**src/rtl/decoder_arb_pkg.sv**
```systemverilog
// Shared types and helpers for the decoder arbiter: FSM state encoding,
// default decoder widths and a one-hot helper.
package decoder_arb_pkg;

  typedef enum logic [1:0] {IDLE, DRIVE, RESP} arb_state_t;

  localparam int DEC_IN_W  = 7;
  localparam int DEC_OUT_W = 8;
  localparam int MAX_REQ   = 8;

  function automatic logic [MAX_REQ-1:0] onehot(input int unsigned idx, input int unsigned n);
    logic [MAX_REQ-1:0] v;
    v = '0;
    for (int unsigned i = 0; i < MAX_REQ; i++) begin
      v[i] = (i == idx) && (i < n);
    end
    return v;
  endfunction

endpackage

```
**src/rtl/decoder_arbiter_rr_pick.sv**
```systemverilog
// Round-robin pick: lowest active request at or above ptr, wrapping to the
// bottom of the vector when nothing above ptr is requesting.
module rr_pick #(
  parameter int N_REQ = 4
) (
  input  logic [N_REQ-1:0]         req,
  input  logic [$clog2(N_REQ)-1:0] ptr,
  output logic [$clog2(N_REQ)-1:0] gnt_idx,
  output logic                     any
);

  localparam int PW = $clog2(N_REQ);

  logic [2*N_REQ-1:0] dbl;
  logic [2*N_REQ-1:0] masked;

  // The upper copy of req supplies the wrapped-around candidates, so the
  // lowest set bit of the masked double vector is the round-robin winner.
  always_comb begin
    dbl     = {req, req};
    masked  = dbl & ({(2*N_REQ){1'b1}} << ptr);
    any     = |req;
    gnt_idx = '0;
    for (int unsigned i = 2*N_REQ; i > 0; i--) begin
      if (masked[i-1]) gnt_idx = PW'((i - 1) % N_REQ);
    end
  end

endmodule

```
**src/rtl/decoder_arbiter.sv**
```systemverilog
// Shares one combinational decoder among N_REQ requesters: round-robin
// grant, hold the code for SETTLE cycles, capture and return the result.
module decoder_arbiter
  import decoder_arb_pkg::*;
#(
  parameter int N_REQ  = 4,
  parameter int DATA_W = DEC_IN_W,
  parameter int OUT_W  = DEC_OUT_W,
  parameter int SETTLE = 2
) (
  input  logic                    clock,
  input  logic                    reset,
  input  logic [N_REQ-1:0]        req_valid,
  input  logic [N_REQ*DATA_W-1:0] req_data,
  output logic [N_REQ-1:0]        req_ready,
  output logic [N_REQ-1:0]        rsp_valid,
  output logic [OUT_W-1:0]        rsp_data,
  output logic [DATA_W-1:0]       dec_in,
  input  logic [OUT_W-1:0]        dec_out
);

  localparam int PW = $clog2(N_REQ);
  localparam int CW = (SETTLE > 1) ? $clog2(SETTLE) : 1;

  arb_state_t        state, state_n;
  logic [PW-1:0]     ptr, gnt, pick;
  logic              any;
  logic              accept;
  logic [CW-1:0]     cnt;
  logic [DATA_W-1:0] pick_code;

  rr_pick #(.N_REQ(N_REQ)) u_pick (
    .req     (req_valid),
    .ptr     (ptr),
    .gnt_idx (pick),
    .any     (any)
  );

  always_comb begin
    pick_code = '0;
    for (int unsigned i = 0; i < N_REQ; i++) begin
      if (pick == PW'(i)) pick_code = req_data[i*DATA_W +: DATA_W];
    end
  end

  always_comb begin
    state_n = state;
    accept  = 1'b0;
    case (state)
      IDLE: begin
        if (any && !reset) begin
          accept  = 1'b1;
          state_n = DRIVE;
        end
      end
      DRIVE:   if (cnt == '0) state_n = RESP;
      RESP:    state_n = IDLE;
      default: state_n = IDLE;
    endcase
  end

  assign req_ready = accept ? N_REQ'(onehot(32'(pick), N_REQ)) : '0;

  always_ff @(posedge clock) begin
    if (reset) begin
      state     <= IDLE;
      ptr       <= '0;
      gnt       <= '0;
      cnt       <= '0;
      dec_in    <= '0;
      rsp_data  <= '0;
      rsp_valid <= '0;
    end else begin
      state <= state_n;
      case (state)
        IDLE: begin
          if (accept) begin
            dec_in <= pick_code;
            gnt    <= pick;
            cnt    <= CW'(SETTLE - 1);
            ptr    <= (pick == PW'(N_REQ - 1)) ? '0 : pick + 1'b1;
          end
        end
        DRIVE: begin
          if (cnt != '0) begin
            cnt <= cnt - 1'b1;
          end else begin
            rsp_data  <= dec_out;
            rsp_valid <= N_REQ'(onehot(32'(gnt), N_REQ));
          end
        end
        RESP:    rsp_valid <= '0;
        default: ;
      endcase
    end
  end

endmodule
```
**config.mk**
```make
export PLATFORM = asap7
export DESIGN_NAME = decoder_arbiter
export DESIGN_NICKNAME = d
export VERILOG_FILES = /design/src/rtl/decoder_arb_pkg.sv /design/src/rtl/decoder_arbiter_rr_pick.sv /design/src/rtl/decoder_arbiter.sv
export SDC_FILE = /design/constraint.sdc
export NUM_CORES = 1
export LEC_CHECK = 0
export BUFFER_PORTS_ARGS = -buffer_cell BUFx4_ASAP7_75t_R
export CORE_MARGIN = 1.5
export CORE_UTILIZATION = 55
export CORNER = BC
export DETAILED_ROUTE_END_ITERATION = 10
export PLACE_DENSITY = 0.85
export SKIP_LAST_GASP = 1
export SLEW_MARGIN = 0
export SYNTH_ARGS = -nofsm -noshare
export SYNTH_HDL_FRONTEND = slang
export SYNTH_SLANG_ARGS = --single-unit
```
**constraint.sdc**
```tcl
# times in ps, capacitances in fF
create_clock -name clock -period 310 [get_ports clock]
set_input_delay 46.5 -clock clock [delete_from_list [all_inputs] [get_ports clock]]
set_output_delay 46.5 -clock clock [all_outputs]
set_load 2 [all_outputs]
```
**Word-level counts from Yosys, hierarchy flattened**

Cells that the tools add are included.

- Register bits: 26
- Input port bits: 42
- Output and inout port bits: 23
- Memories: 0
- Word-level logic and storage cells: 63
- Latch bits: 0
- Memory bits (read-only): 0
- Bits in writable memories: 0

- Multipliers: 0
- Shifts and indexed selects: 1
- Divide/modulo/power cells: 0
- Equal/unequal tests: 14
- Bitwise logic cells: 2
- Order comparisons: 0
- Reduce and logical (&&, ||, !) cells: 13
- Mux-type cells: 24
- Add/sub/neg operators: 2

Operators with widths:

| cell | number |
|---|---|
| 2-to-1 mux 7 bit | 4 |
| 2-to-1 mux 2 bit | 11 |
| AND reduction 2 bit | 5 |
| AND 8 bit | 1 |
| equality test 2 bit (first input constant) | 4 |
| 2-to-1 mux 4 bit | 2 |
| case mux 4 bit (2 select lines) | 1 |
| << shifter 8 x 2 -> 8 bit (first input constant) | 1 |
| equality test 2 bit (second input constant) | 3 |
| zero test 2 bit | 3 |
| inequality test 2 bit (second input constant) | 3 |
| equality test 1 x 2 -> 1 bit (first input constant) | 2 |
| equality test 2 x 1 -> 1 bit (second input constant) | 2 |
| 2-to-1 mux 1 bit | 4 |
| case mux 2 bit (2 select lines) | 1 |
| nonzero test 2 bit | 2 |
| OR reduction 4 bit | 1 |
| adder 2 x 1 -> 2 bit (second input constant) | 1 |
| case mux 1 bit (2 select lines) | 1 |
| logical AND 1 bit | 1 |
| zero test 1 bit | 1 |
| NOT 1 bit | 1 |
| subtractor 1 bit (second input constant) | 1 |

**Longest topological paths before layout**

Gate-level depths: netlist of the first run.

- Depth after elaboration: 15
- Gate-level depth with buffers: 8
- Gate-level depth less buffers: 5

**Cells and area by module**

A second synthesis of the first run with hierarchy kept.

- Cell total of the unflattened synthesis: 182
- Area, all modules: 20.747 um2

Modules (own cells, without submodules):

| module | area each (um2) | instances | seq. area each (um2) | cells an instance |
|---|---|---|---|---|
| decoder_arbiter | 19.552 | 1 | 7.582 | 169 |
| rr_pick | 1.196 | 1 | 0.000 | 13 |

**Least setup slack after synthesis of the first run**

No wires, ideal clock.

- Path kind: input-to-output
- From: in req_valid[2]
- To: out req_ready[1]
- Path slack: 80.9 ps
- Stages on the path: 8
- Arrival: 182.6 ps
- Cells stage by stage: BUFx6f NAND2x1 AO21x1 OA211x2 BUFx3 BUFx6f NAND2x1 NOR2x1

- Longest elaborated chain between the ends: 10

RTL lines:

| element | RTL line | source |
|---|---|---|
| start, declared | decoder_arbiter.sv:13 | `input logic [N_REQ-1:0] req_valid,` |
| AND 8 bit | decoder_arbiter_rr_pick.sv:21 | `masked = dbl & ({(2*N_REQ){1'b1}} << ptr);` |
| 2-to-1 mux 2 bit (7 in series) | decoder_arbiter_rr_pick.sv:25 | `if (masked[i-1]) gnt_idx = PW'((i - 1) % N_REQ);` |
| equality test 1 x 2 -> 1 bit | decoder_arb_pkg.sv:15 | `v[i] = (i == idx) && (i < n);` |
| 2-to-1 mux 4 bit (*) | decoder_arbiter.sv:62 | `assign req_ready = accept ? N_REQ'(onehot(32'(pick), N_REQ)) : '0;` |
| end, declared | decoder_arbiter.sv:15 | `output logic [N_REQ-1:0] req_ready,` |

Every way passes the cells marked *; elsewhere a longest branch is shown, timed or not.

**Final worst setup path of the first run**

- From: reg ptr[1]
- To: out req_ready[2]

- Longest elaborated chain between the ends: 12

RTL lines:

| element | RTL line | source |
|---|---|---|
| start, declared | decoder_arbiter.sv:26 | `logic [PW-1:0] ptr, gnt, pick;` |
| start signal, assigned | decoder_arbiter.sv:81 | `ptr <= (pick == PW'(N_REQ - 1)) ? '0 : pick + 1'b1;` |
| << shifter 8 x 2 -> 8 bit (*) | decoder_arbiter_rr_pick.sv:21 |  |
| AND 8 bit (*) | decoder_arbiter_rr_pick.sv:21 |  |
| 2-to-1 mux 2 bit (7 in series) | decoder_arbiter_rr_pick.sv:25 |  |
| 2-to-1 mux 2 bit (*) | decoder_arbiter_rr_pick.sv:25 |  |
| equality test 2 bit (*) | decoder_arb_pkg.sv:15 |  |
| 2-to-1 mux 4 bit (*) | decoder_arbiter.sv:62 |  |

Marks and branches as above.

==> flow_summary.yaml, run 1 <==
grt:
  overflow: 0
  grt_max_degree: 23
  grt_pass1_wl_um: 936
  grt_pass1_vias: 2074
  grtUsageTotal_pct: 7.076
sta:
  holdWs_ps: 23.36
  rsz0062_at_grt: "no"
  worst_pin_slew_ps: 131.5
  maxSlewHeadroom_pct: 58.90
  drv_slew: 0
  finalSetupTns_ps: 0
  fmax_mhz: 3382
  hold_viol: 0
  period_needed_ps: 295.7
  clock_skew_ps: 4.227
  period_share_pct: 95.38
  setup_violations: 0
cells_and_area:
  layout-drive-gt1-share_pct: 53.26
  fin_nets: 319
  diodes: 0
  design_area_um2: 34.89
  fillers: 259
  areaGrowthSynthToFinish_pct: 26.41
  post-route-util_pct: 73.63
route:
  drt-vias-per-instance: 6.684
  postRouteAntennaNets: 0
  drt-wirelength-per-cell_um: 1.767
  routed_wirelength_um: 576
  drc: 0
  top_layer: "M5"
  dr_wl_m3_um: 263
  dr_wl_m4_um: 49
  num_vias: 2179
  m2_length_um: 219
  drtIter0Drc: 19
  detail_route.first_pass.iterations: 4
cts:
  clock_latency_ps: 38
  clockBufferDepth: 2
  htree_levels: 1
  tritoncts: "done"
  cts-resized-gates: 0
  holdBufCountCts: 0
  cts_setup_buffers: 0
  clock-sinks: 26
  path_clk_slew_ps: 34
  cts_made_buffers: 3
  clockRootBuffer: "BUFx2"
logic_synthesis:
  synth_common_cells: "37 x INVx1, 26 x DFFHQNx1, 21 x OA31x2, 18 x AND2x2, 18 x OA211x2"
  syn_area_um2: 27.60
  async_flop_share_pct: 0
  ys.flop_type: "DFFHQNx1"
  synth_top_area_share_pct: 27.47
  synth_area_leaders: "DFFHQNx1 27%, OA31x2 17%, OA211x2 7.6%"
  yosys_warnings: 1
  ys_ff_latch: 26
  synth.avg_cell_area_um2: 0.1260
  yosysSeqAreaShare_pct: 27.47
  syn-num-nets: 261
  yosys.cell_types.count: 28
  syn_inst: 219
  synth.most_common_cell: "INVx1"
  synth_area_leader_cell: "DFFHQNx1"
worst_setup_path:
  start_kind: "flip-flop"
  critPathArrivalTime_ps: 249
  slowest_stage: "DFFHQNx1"
  cp_slowest_stage_delay_ps: 53
  critPathTopFamily: "simple AND/OR/NAND/NOR gates"
  cp_max_fo: 12
  r2r_cells: 5
  worst_r2r_startpoint: "ptr[0]"
  critPathBufInv: 2
  rr_endpoint: "dec_in[3]"
  path_common_cell: "AND3x1"
  crit_required_ps: 264
  cp_cell_sequence: "BUFx3 -> AND3x1 -> AOI221x1 -> AND3x1 -> NAND2x2 -> NOR2x1 -> BUFx4"
  cp-end-kind: "output pin"
  worstSetupPathType: "reg2out"
  r2r_slack_ps: 91
power_and_ir_drop:
  combPwrFrac_pct: 49.4
  ir_drop_v: 0.003425
  clockPowerShare_pct: 12.5
  power.density_nw_per_um2: 12740
  switching_share_pct: 36.02
  total_power_mw: 0.4444
  cellLeakagePower_nw: 20.74
  internal_power_mw: 0.2843
  seqPwrFrac_pct: 38.1
  p_sw_mw: 0.1601
hold_path:
  hold_start: "reset"
  whs_endpoint: "rsp_valid[1]"
  min_path_type: "in2reg"
  min_path_cells: 2
floorplanning:
  num_io_pins: 65
  die_w_um: 10.08
  placementRows: 25
  coreArea_um2: 47.39
  start_util_pct: 58.25
  die_area_um2: 101.7
  dieHeight_um: 10.08
place:
  dp_hpwl_um: 468.5
  place.gp.congestion: 0.5025
  dpl_cell_area_um2: 34.60
  numPortBuffers: 64
flow_run:
  max-cap-violations: 0
status:
  status: "finished clean"
-- layout by cell type, fill, tap and decap left out --
cell type,count
DFFHQNx1,26
AND4x1,7
AOI22x1,1
OAI21x1,1
OA211x2,18
AOI221x1,1
OR4x2,1
OA21x2,13
INVx2,1
NOR2x1,16
AO31x2,1
NAND2x1,12
AO21x1,3
BUFx4,64
BUFx2,3
BUFx3,3
AO32x1,1
OA31x2,21
INVx3,1
OR2x2,1
AOI21x1,3
AND2x2,18
INVx1,37
AND3x1,5
AO221x1,7
NAND2x2,1
OR3x1,8
OR4x1,1
NAND3x2,1
-- metal layers --
| layer | track usage (%) | vias to the layer above |
|---|---|---|
| M7 | 0 | - |
| M4 | 1.894 | 43 |
| M3 | 13.81 | 138 |
| M6 | 0 | 0 |
| M5 | 3.586 | 0 |
| M2 | 15.22 | 1120 |
| M1 | - | 878 |
-- power by group through the flow --
stage | Combinational, mW | Sequential [mW] | Clock, mW
after CTS | 0.220 | 0.169 | 0.0556
final | 0.220 | 0.169 | 0.0554
after global routing | 0.229 | 0.171 | 0.0597
after global placement | 0.218 | 0.174 | 0
after floorplan | 0.175 | 0.168 | 0
after detailed placement | 0.220 | 0.174 | 0
-- registers in the layout, summed over array words and instances, names as in the netlist --
| signal | count |
|---|---|
| rsp_data | 8 |
| dec_in | 7 |
| rsp_valid | 4 |
| cnt | 1 |
| state | 2 |
| ptr | 2 |
| gnt | 2 |
-- worst register-to-register path, delay by kind of cell (launching register included) --
family / cells / stage delay [ps]
AO/OA/AOI/OAI: 2 / 60
buffers and inverters: 2 / 65
flip-flops: 1 / 68
AND/OR/NAND/NOR: 1 / 20
-- metrics by stage --
| step | setup WS, ps | instances |
|---|---|---|
| 3_3_place_gp | 42.07 | 322 |
| 4_1_cts | 15.37 | 326 |
| 3_5_place_dp | 41.58 | 322 |
| 5_1_grt | 4.811 | 326 |
| 2_1_floorplan | 80.89 | 219 |
| 6_report | 14.33 | 326 |
-- layout make-up --
cell class	count	area (um^2)	share of cell area [%]
Tap cell	50	1.458	4.179
Multi-Input combinational cell	141	17.09	48.98
Inverter	38	1.677	4.806
Clock inverter	1	0.07290	0.2089
Clock buffer	3	0.2187	0.6268
Sequential cell	26	7.582	21.73
Timing Repair Buffer	67	6.794	19.47
-- cell families (layout without fill, tap and decap cells) --
family / Yosys count / in the layout / share of synthesized area, %
AOI/OAI and AO/OA: 70 / 70 / 37.93
buffers and inverters: 52 / 109 / 10.62
DFF: 26 / 26 / 27.47
and+or+nand+nor: 71 / 71 / 23.98
-- how the worst max path moves through the flow --
stage,start,endpoint,slack (ps),cells past startpoint
floorplan,req_valid[2],req_ready[1],81,8
global placement,req_valid[3],req_ready[2],42,6
detailed placement,req_valid[3],req_ready[2],42,6
CTS,ptr[1],req_ready[2],15,7
global route,ptr[1],req_ready[2],5,7
finish,ptr[1],req_ready[2],14,7
Power figures use the tool's default switching activity.
==> run 2, diff against run 1 <==
==> constraint.sdc (replaced) <==
# times in ps, capacitances in fF
create_clock -name clock -period 310 [get_ports clock]
set_input_delay 46.5 -clock clock [delete_from_list [all_inputs] [get_ports clock]]
set_output_delay 46.5 -clock clock [all_outputs]
set_load 1 [all_outputs]
==> flow_summary.yaml, run 2 (synthesized netlist as in run 1, its figures left out) <==
cts:
  cts-resized-gates: 0
  cts_setup_buffers: 0
  clock_latency_ps: 39
  clockRootBuffer: "BUFx2"
  path_clk_slew_ps: 35
  clock-sinks: 26
  tritoncts: "done"
  holdBufCountCts: 0
  htree_levels: 1
  clockBufferDepth: 2
  cts_made_buffers: 3
grt:
  overflow: 0
  grt_pass1_wl_um: 927
  grtUsageTotal_pct: 6.934
  grt_max_degree: 23
  grt_pass1_vias: 2082
worst_setup_path:
  critPathBufInv: 2
  worstSetupPathType: "reg2out"
  critPathArrivalTime_ps: 249
  slowest_stage: "DFFHQNx1"
  cp_cell_sequence: "BUFx3 -> AND3x1 -> AOI221x1 -> AND3x1 -> NAND2x2 -> NOR2x1 -> BUFx4"
  path_common_cell: "AND3x1"
  critPathTopFamily: "simple AND/OR/NAND/NOR gates"
  cp-end-kind: "output pin"
  cp_slowest_stage_delay_ps: 53
  crit_required_ps: 264
  cp_max_fo: 12
  start_kind: "flip-flop"
cells_and_area:
  layout_common_cells: "64 x BUFx4, 37 x INVx1, 26 x DFFHQNx1"
  areaGrowthSynthToFinish_pct: 26.41
  diodes: 0
  layout-drive-gt1-share_pct: 53.26
  final_common_cell: "BUFx4"
  fillers: 246
  largest_reg_flops: 8
  largest-register: "rsp_data"
  fin_nets: 319
  post-route-util_pct: 73.63
  top_regs: "rsp_data x8, dec_in x7, rsp_valid x4"
power_and_ir_drop:
  power.density_nw_per_um2: 12580
  ir_drop_v: 0.002863
  total_power_mw: 0.4390
  cellLeakagePower_nw: 20.74
route:
  drt-wirelength-per-cell_um: 1.724
  postRouteAntennaNets: 0
  drtIter0Drc: 64
  routed_wirelength_um: 562
  drt-vias-per-instance: 6.660
  drc: 0
  detail_route.first_pass.iterations: 4
  num_vias: 2171
sta:
  clock_skew_ps: 4.618
  maxSlewHeadroom_pct: 59.19
  worst_pin_slew_ps: 130.6
  drv_slew: 0
  rsz0062_at_grt: "no"
  holdWs_ps: 23.56
  setup_violations: 0
  period_share_pct: 95.44
  period_needed_ps: 295.9
  finalSetupTns_ps: 0
  fmax_mhz: 3380
  hold_viol: 0
flow_run:
  max-cap-violations: 0
status:
  status: "finished clean"
place:
  dp_hpwl_um: 459.7
  place.gp.congestion: 0.5027
  numPortBuffers: 64
floorplanning:
  placementRows: 25
  die_area_um2: 101.7
  num_io_pins: 65
  dieHeight_um: 10.08
  start_util_pct: 58.25
  coreArea_um2: 47.39
  die_w_um: 10.08
hold_path:
  min_path_type: "in2reg"
run 2: layout make-up:
type | count | area (um^2) | area share (%)
clock inverters | 1 | 0.07290 | 0.2089
repair buffers | 67 | 6.794 | 19.47
clock buffers | 3 | 0.2187 | 0.6268
multi-input cells | 141 | 17.09 | 48.98
well taps | 50 | 1.458 | 4.179
inverters | 38 | 1.677 | 4.806
flip-flops and latches | 26 | 7.582 | 21.73
run 2: final timing paths:
kind | startpoint | slack (ps) | end | cells after the start
worst max-delay path | ptr[1] | 14 | req_ready[2] | 7
worst min-delay path | reset | 24 | rsp_valid[1] | 2
worst max register to register | ptr[1] | 91 | dec_in[6] | 6
worst min register to register | cnt | 44 | state[0] | 2
run 2: metrics by stage:
| stage | setup slack, ps | cells | instance area (um^2) |
|---|---|---|---|
| floorplan | 83.95 | 219 | 27.60 |
| global placement | 43.04 | 322 | 34.60 |
| detailed placement | 42.35 | 322 | 34.60 |
| CTS | 14.68 | 326 | 34.89 |
| global route | 6.146 | 326 | 34.89 |
| finish | 14.14 | 326 | 34.89 |
run 2: worst register-to-register path: cells and delay by family (launching register included):
family / cells / stage delay [ps]
AND/OR/NAND/NOR: 3 / 82
flip-flops: 1 / 53
AO/OA/AOI/OAI: 2 / 46
buffers and inverters: 1 / 27
run 2: power breakdown:
group / internal [mW] / switching (mW)
clock network: 0.0153 / 0.0408
logic: 0.115 / 0.0989
registers: 0.154 / 0.0151
run 2: per-layer routing:
| metal | wire length [um] | part of all wire (%) | GRT usage (%) | vias up |
|---|---|---|---|---|
| M7 | 0 | 0 | 0 | - |
| M3 | 253 | 45 | 13.07 | 136 |
| M5 | 43 | 7.7 | 3.628 | 0 |
| M1 | - | - | - | 879 |
| M2 | 211 | 38 | 15.25 | 1111 |
| M4 | 54 | 9.6 | 1.974 | 45 |
| M6 | 0 | 0 | 0 | 0 |
==> run 3, diff against run 2 <==
--- a/config.mk
+++ b/config.mk
@@ -11,6 +11,7 @@
 export CORNER = BC
 export DETAILED_ROUTE_END_ITERATION = 10
 export PLACE_DENSITY = 0.85
+export REMOVE_ABC_BUFFERS = 1
 export SKIP_LAST_GASP = 1
 export SLEW_MARGIN = 0
 export SYNTH_ARGS = -nofsm -noshare
==> flow_summary.yaml, run 3 (synthesized netlist as in run 1, its figures left out) <==
cells_and_area:
  largest_reg_flops: 8
  fin_cells: 326
  fin_nets: 319
  areaGrowthSynthToFinish_pct: 26.41
  diodes: 0
  layout_common_cells: "64 x BUFx4, 37 x INVx1, 26 x DFFHQNx1"
  layout-drive-gt1-share_pct: 53.26
  final_common_cell: "BUFx4"
  largest-register: "rsp_data"
  top_regs: "rsp_data x8, dec_in x7, rsp_valid x4"
route:
  drtIter0Drc: 42
  routed_wirelength_um: 593
  dr_wl_m4_um: 62
  detail_route.first_pass.iterations: 4
  num_vias: 2176
  dr_wl_m3_um: 257
  m2_length_um: 239
  postRouteAntennaNets: 0
  drc: 0
  drt-vias-per-instance: 6.675
  drt-wirelength-per-cell_um: 1.819
cts:
  clock-sinks: 26
  tritoncts: "done"
  clockBufferDepth: 2
  cts_setup_buffers: 0
  clock_latency_ps: 39
  path_clk_slew_ps: 35
  holdBufCountCts: 0
  clockRootBuffer: "BUFx2"
  htree_levels: 1
  cts_made_buffers: 3
  cts-resized-gates: 0
sta:
  worst_pin_slew_ps: 134.1
  period_needed_ps: 297.2
  hold_viol: 0
  rsz0062_at_grt: "no"
  fmax_mhz: 3364
  clock_skew_ps: 3.756
  maxSlewHeadroom_pct: 58.10
  setup_violations: 0
  finalSetupTns_ps: 0
  period_share_pct: 95.88
  drv_slew: 0
grt:
  grt_pass1_vias: 2039
  grtUsageTotal_pct: 7.177
  overflow: 0
  grt_pass1_wl_um: 949
  grt_max_degree: 23
floorplanning:
  dieHeight_um: 10.08
  die_w_um: 10.08
  coreArea_um2: 47.39
  placementRows: 25
  start_util_pct: 58.25
  die_area_um2: 101.7
  num_io_pins: 65
worst_setup_path:
  crit_required_ps: 264
  start_kind: "flip-flop"
  cp_slowest_stage_delay_ps: 73
  cp_max_fo: 13
  critPathArrivalTime_ps: 251
  path_common_cell: "AND3x1"
  cp-end-kind: "output pin"
  worstSetupPathType: "reg2out"
  cp_cell_sequence: "AND3x1 -> AOI221x1 -> AND3x1 -> NAND2x2 -> NOR2x1 -> BUFx4"
  slowest_stage: "DFFHQNx1"
power_and_ir_drop:
  power.density_nw_per_um2: 12640
  cellLeakagePower_nw: 20.74
  ir_drop_v: 0.003330
place:
  place.gp.congestion: 0.5085
  dp.cells: 322
  dp_hpwl_um: 473.9
  numPortBuffers: 64
flow_run:
  max-cap-violations: 0
status:
  status: "finished clean"
hold_path:
  min_path_type: "in2reg"
## run 3: power breakdown
group / total (mW) / leakage, nW / switching, mW / internal (mW)
registers: 0.170 / 4.21 / 0.0163 / 0.154
clock network: 0.0571 / 0.179 / 0.0418 / 0.0153
logic: 0.213 / 16.4 / 0.0985 / 0.115
total: 0.441 / 20.7 / 0.157 / 0.284
## run 3: area by class of cell
class	count	area [um^2]
Multi-Input combinational cell	141	17.09
Fill cell	257	12.50
Sequential cell	26	7.582
Timing Repair Buffer	67	6.794
Inverter	38	1.677
Tap cell	50	1.458
Clock buffer	3	0.2187
Clock inverter	1	0.07290
## run 3: per-stage QoR
stage / cell area (um^2) / power [mW] / hold WS, ps / setup slack [ps] / util, %
global placement: 34.60 / 0.3871 / 41.78 / 40.44 / 73.02
global route: 34.89 / 0.4554 / 21.76 / 4.037 / 73.63
CTS: 34.89 / 0.4417 / 23.43 / 14.49 / 73.63
finish: 34.89 / 0.4410 / 23.16 / 12.76 / 73.63
floorplan: 26.35 / 0.3225 / 40.91 / 63.90 / -
detailed placement: 34.60 / 0.3890 / 42.71 / 40.66 / 73.02
## run 3: critical path, delay by kind of cell, from the launching register on
kind | cells | cell delay [ps]
compound gates | 1 | 15
buf+inv | 1 | 21
flops | 1 | 73
simple gates | 4 | 101
## run 3: path summary, 6_finish.rpt
kind,startpoint,end,slack (ps),cells past startpoint
min,reset,rsp_valid[1],23,2
max,ptr[0],req_ready[2],13,6
min reg2reg,cnt,state[0],44,2
max reg2reg,ptr[1],dec_in[2],81,6
## run 3: layer usage
layer / vias to the layer above / part of all wire [%] / track usage [%]
M6: 0 / 0 / 0
M4: 35 / 10 / 2.377
M3: 163 / 43 / 12.63
M1: 878 / - / -
M2: 1100 / 40 / 17.15
M5: 0 / 5.7 / 3.044
M7: - / 0 / 0
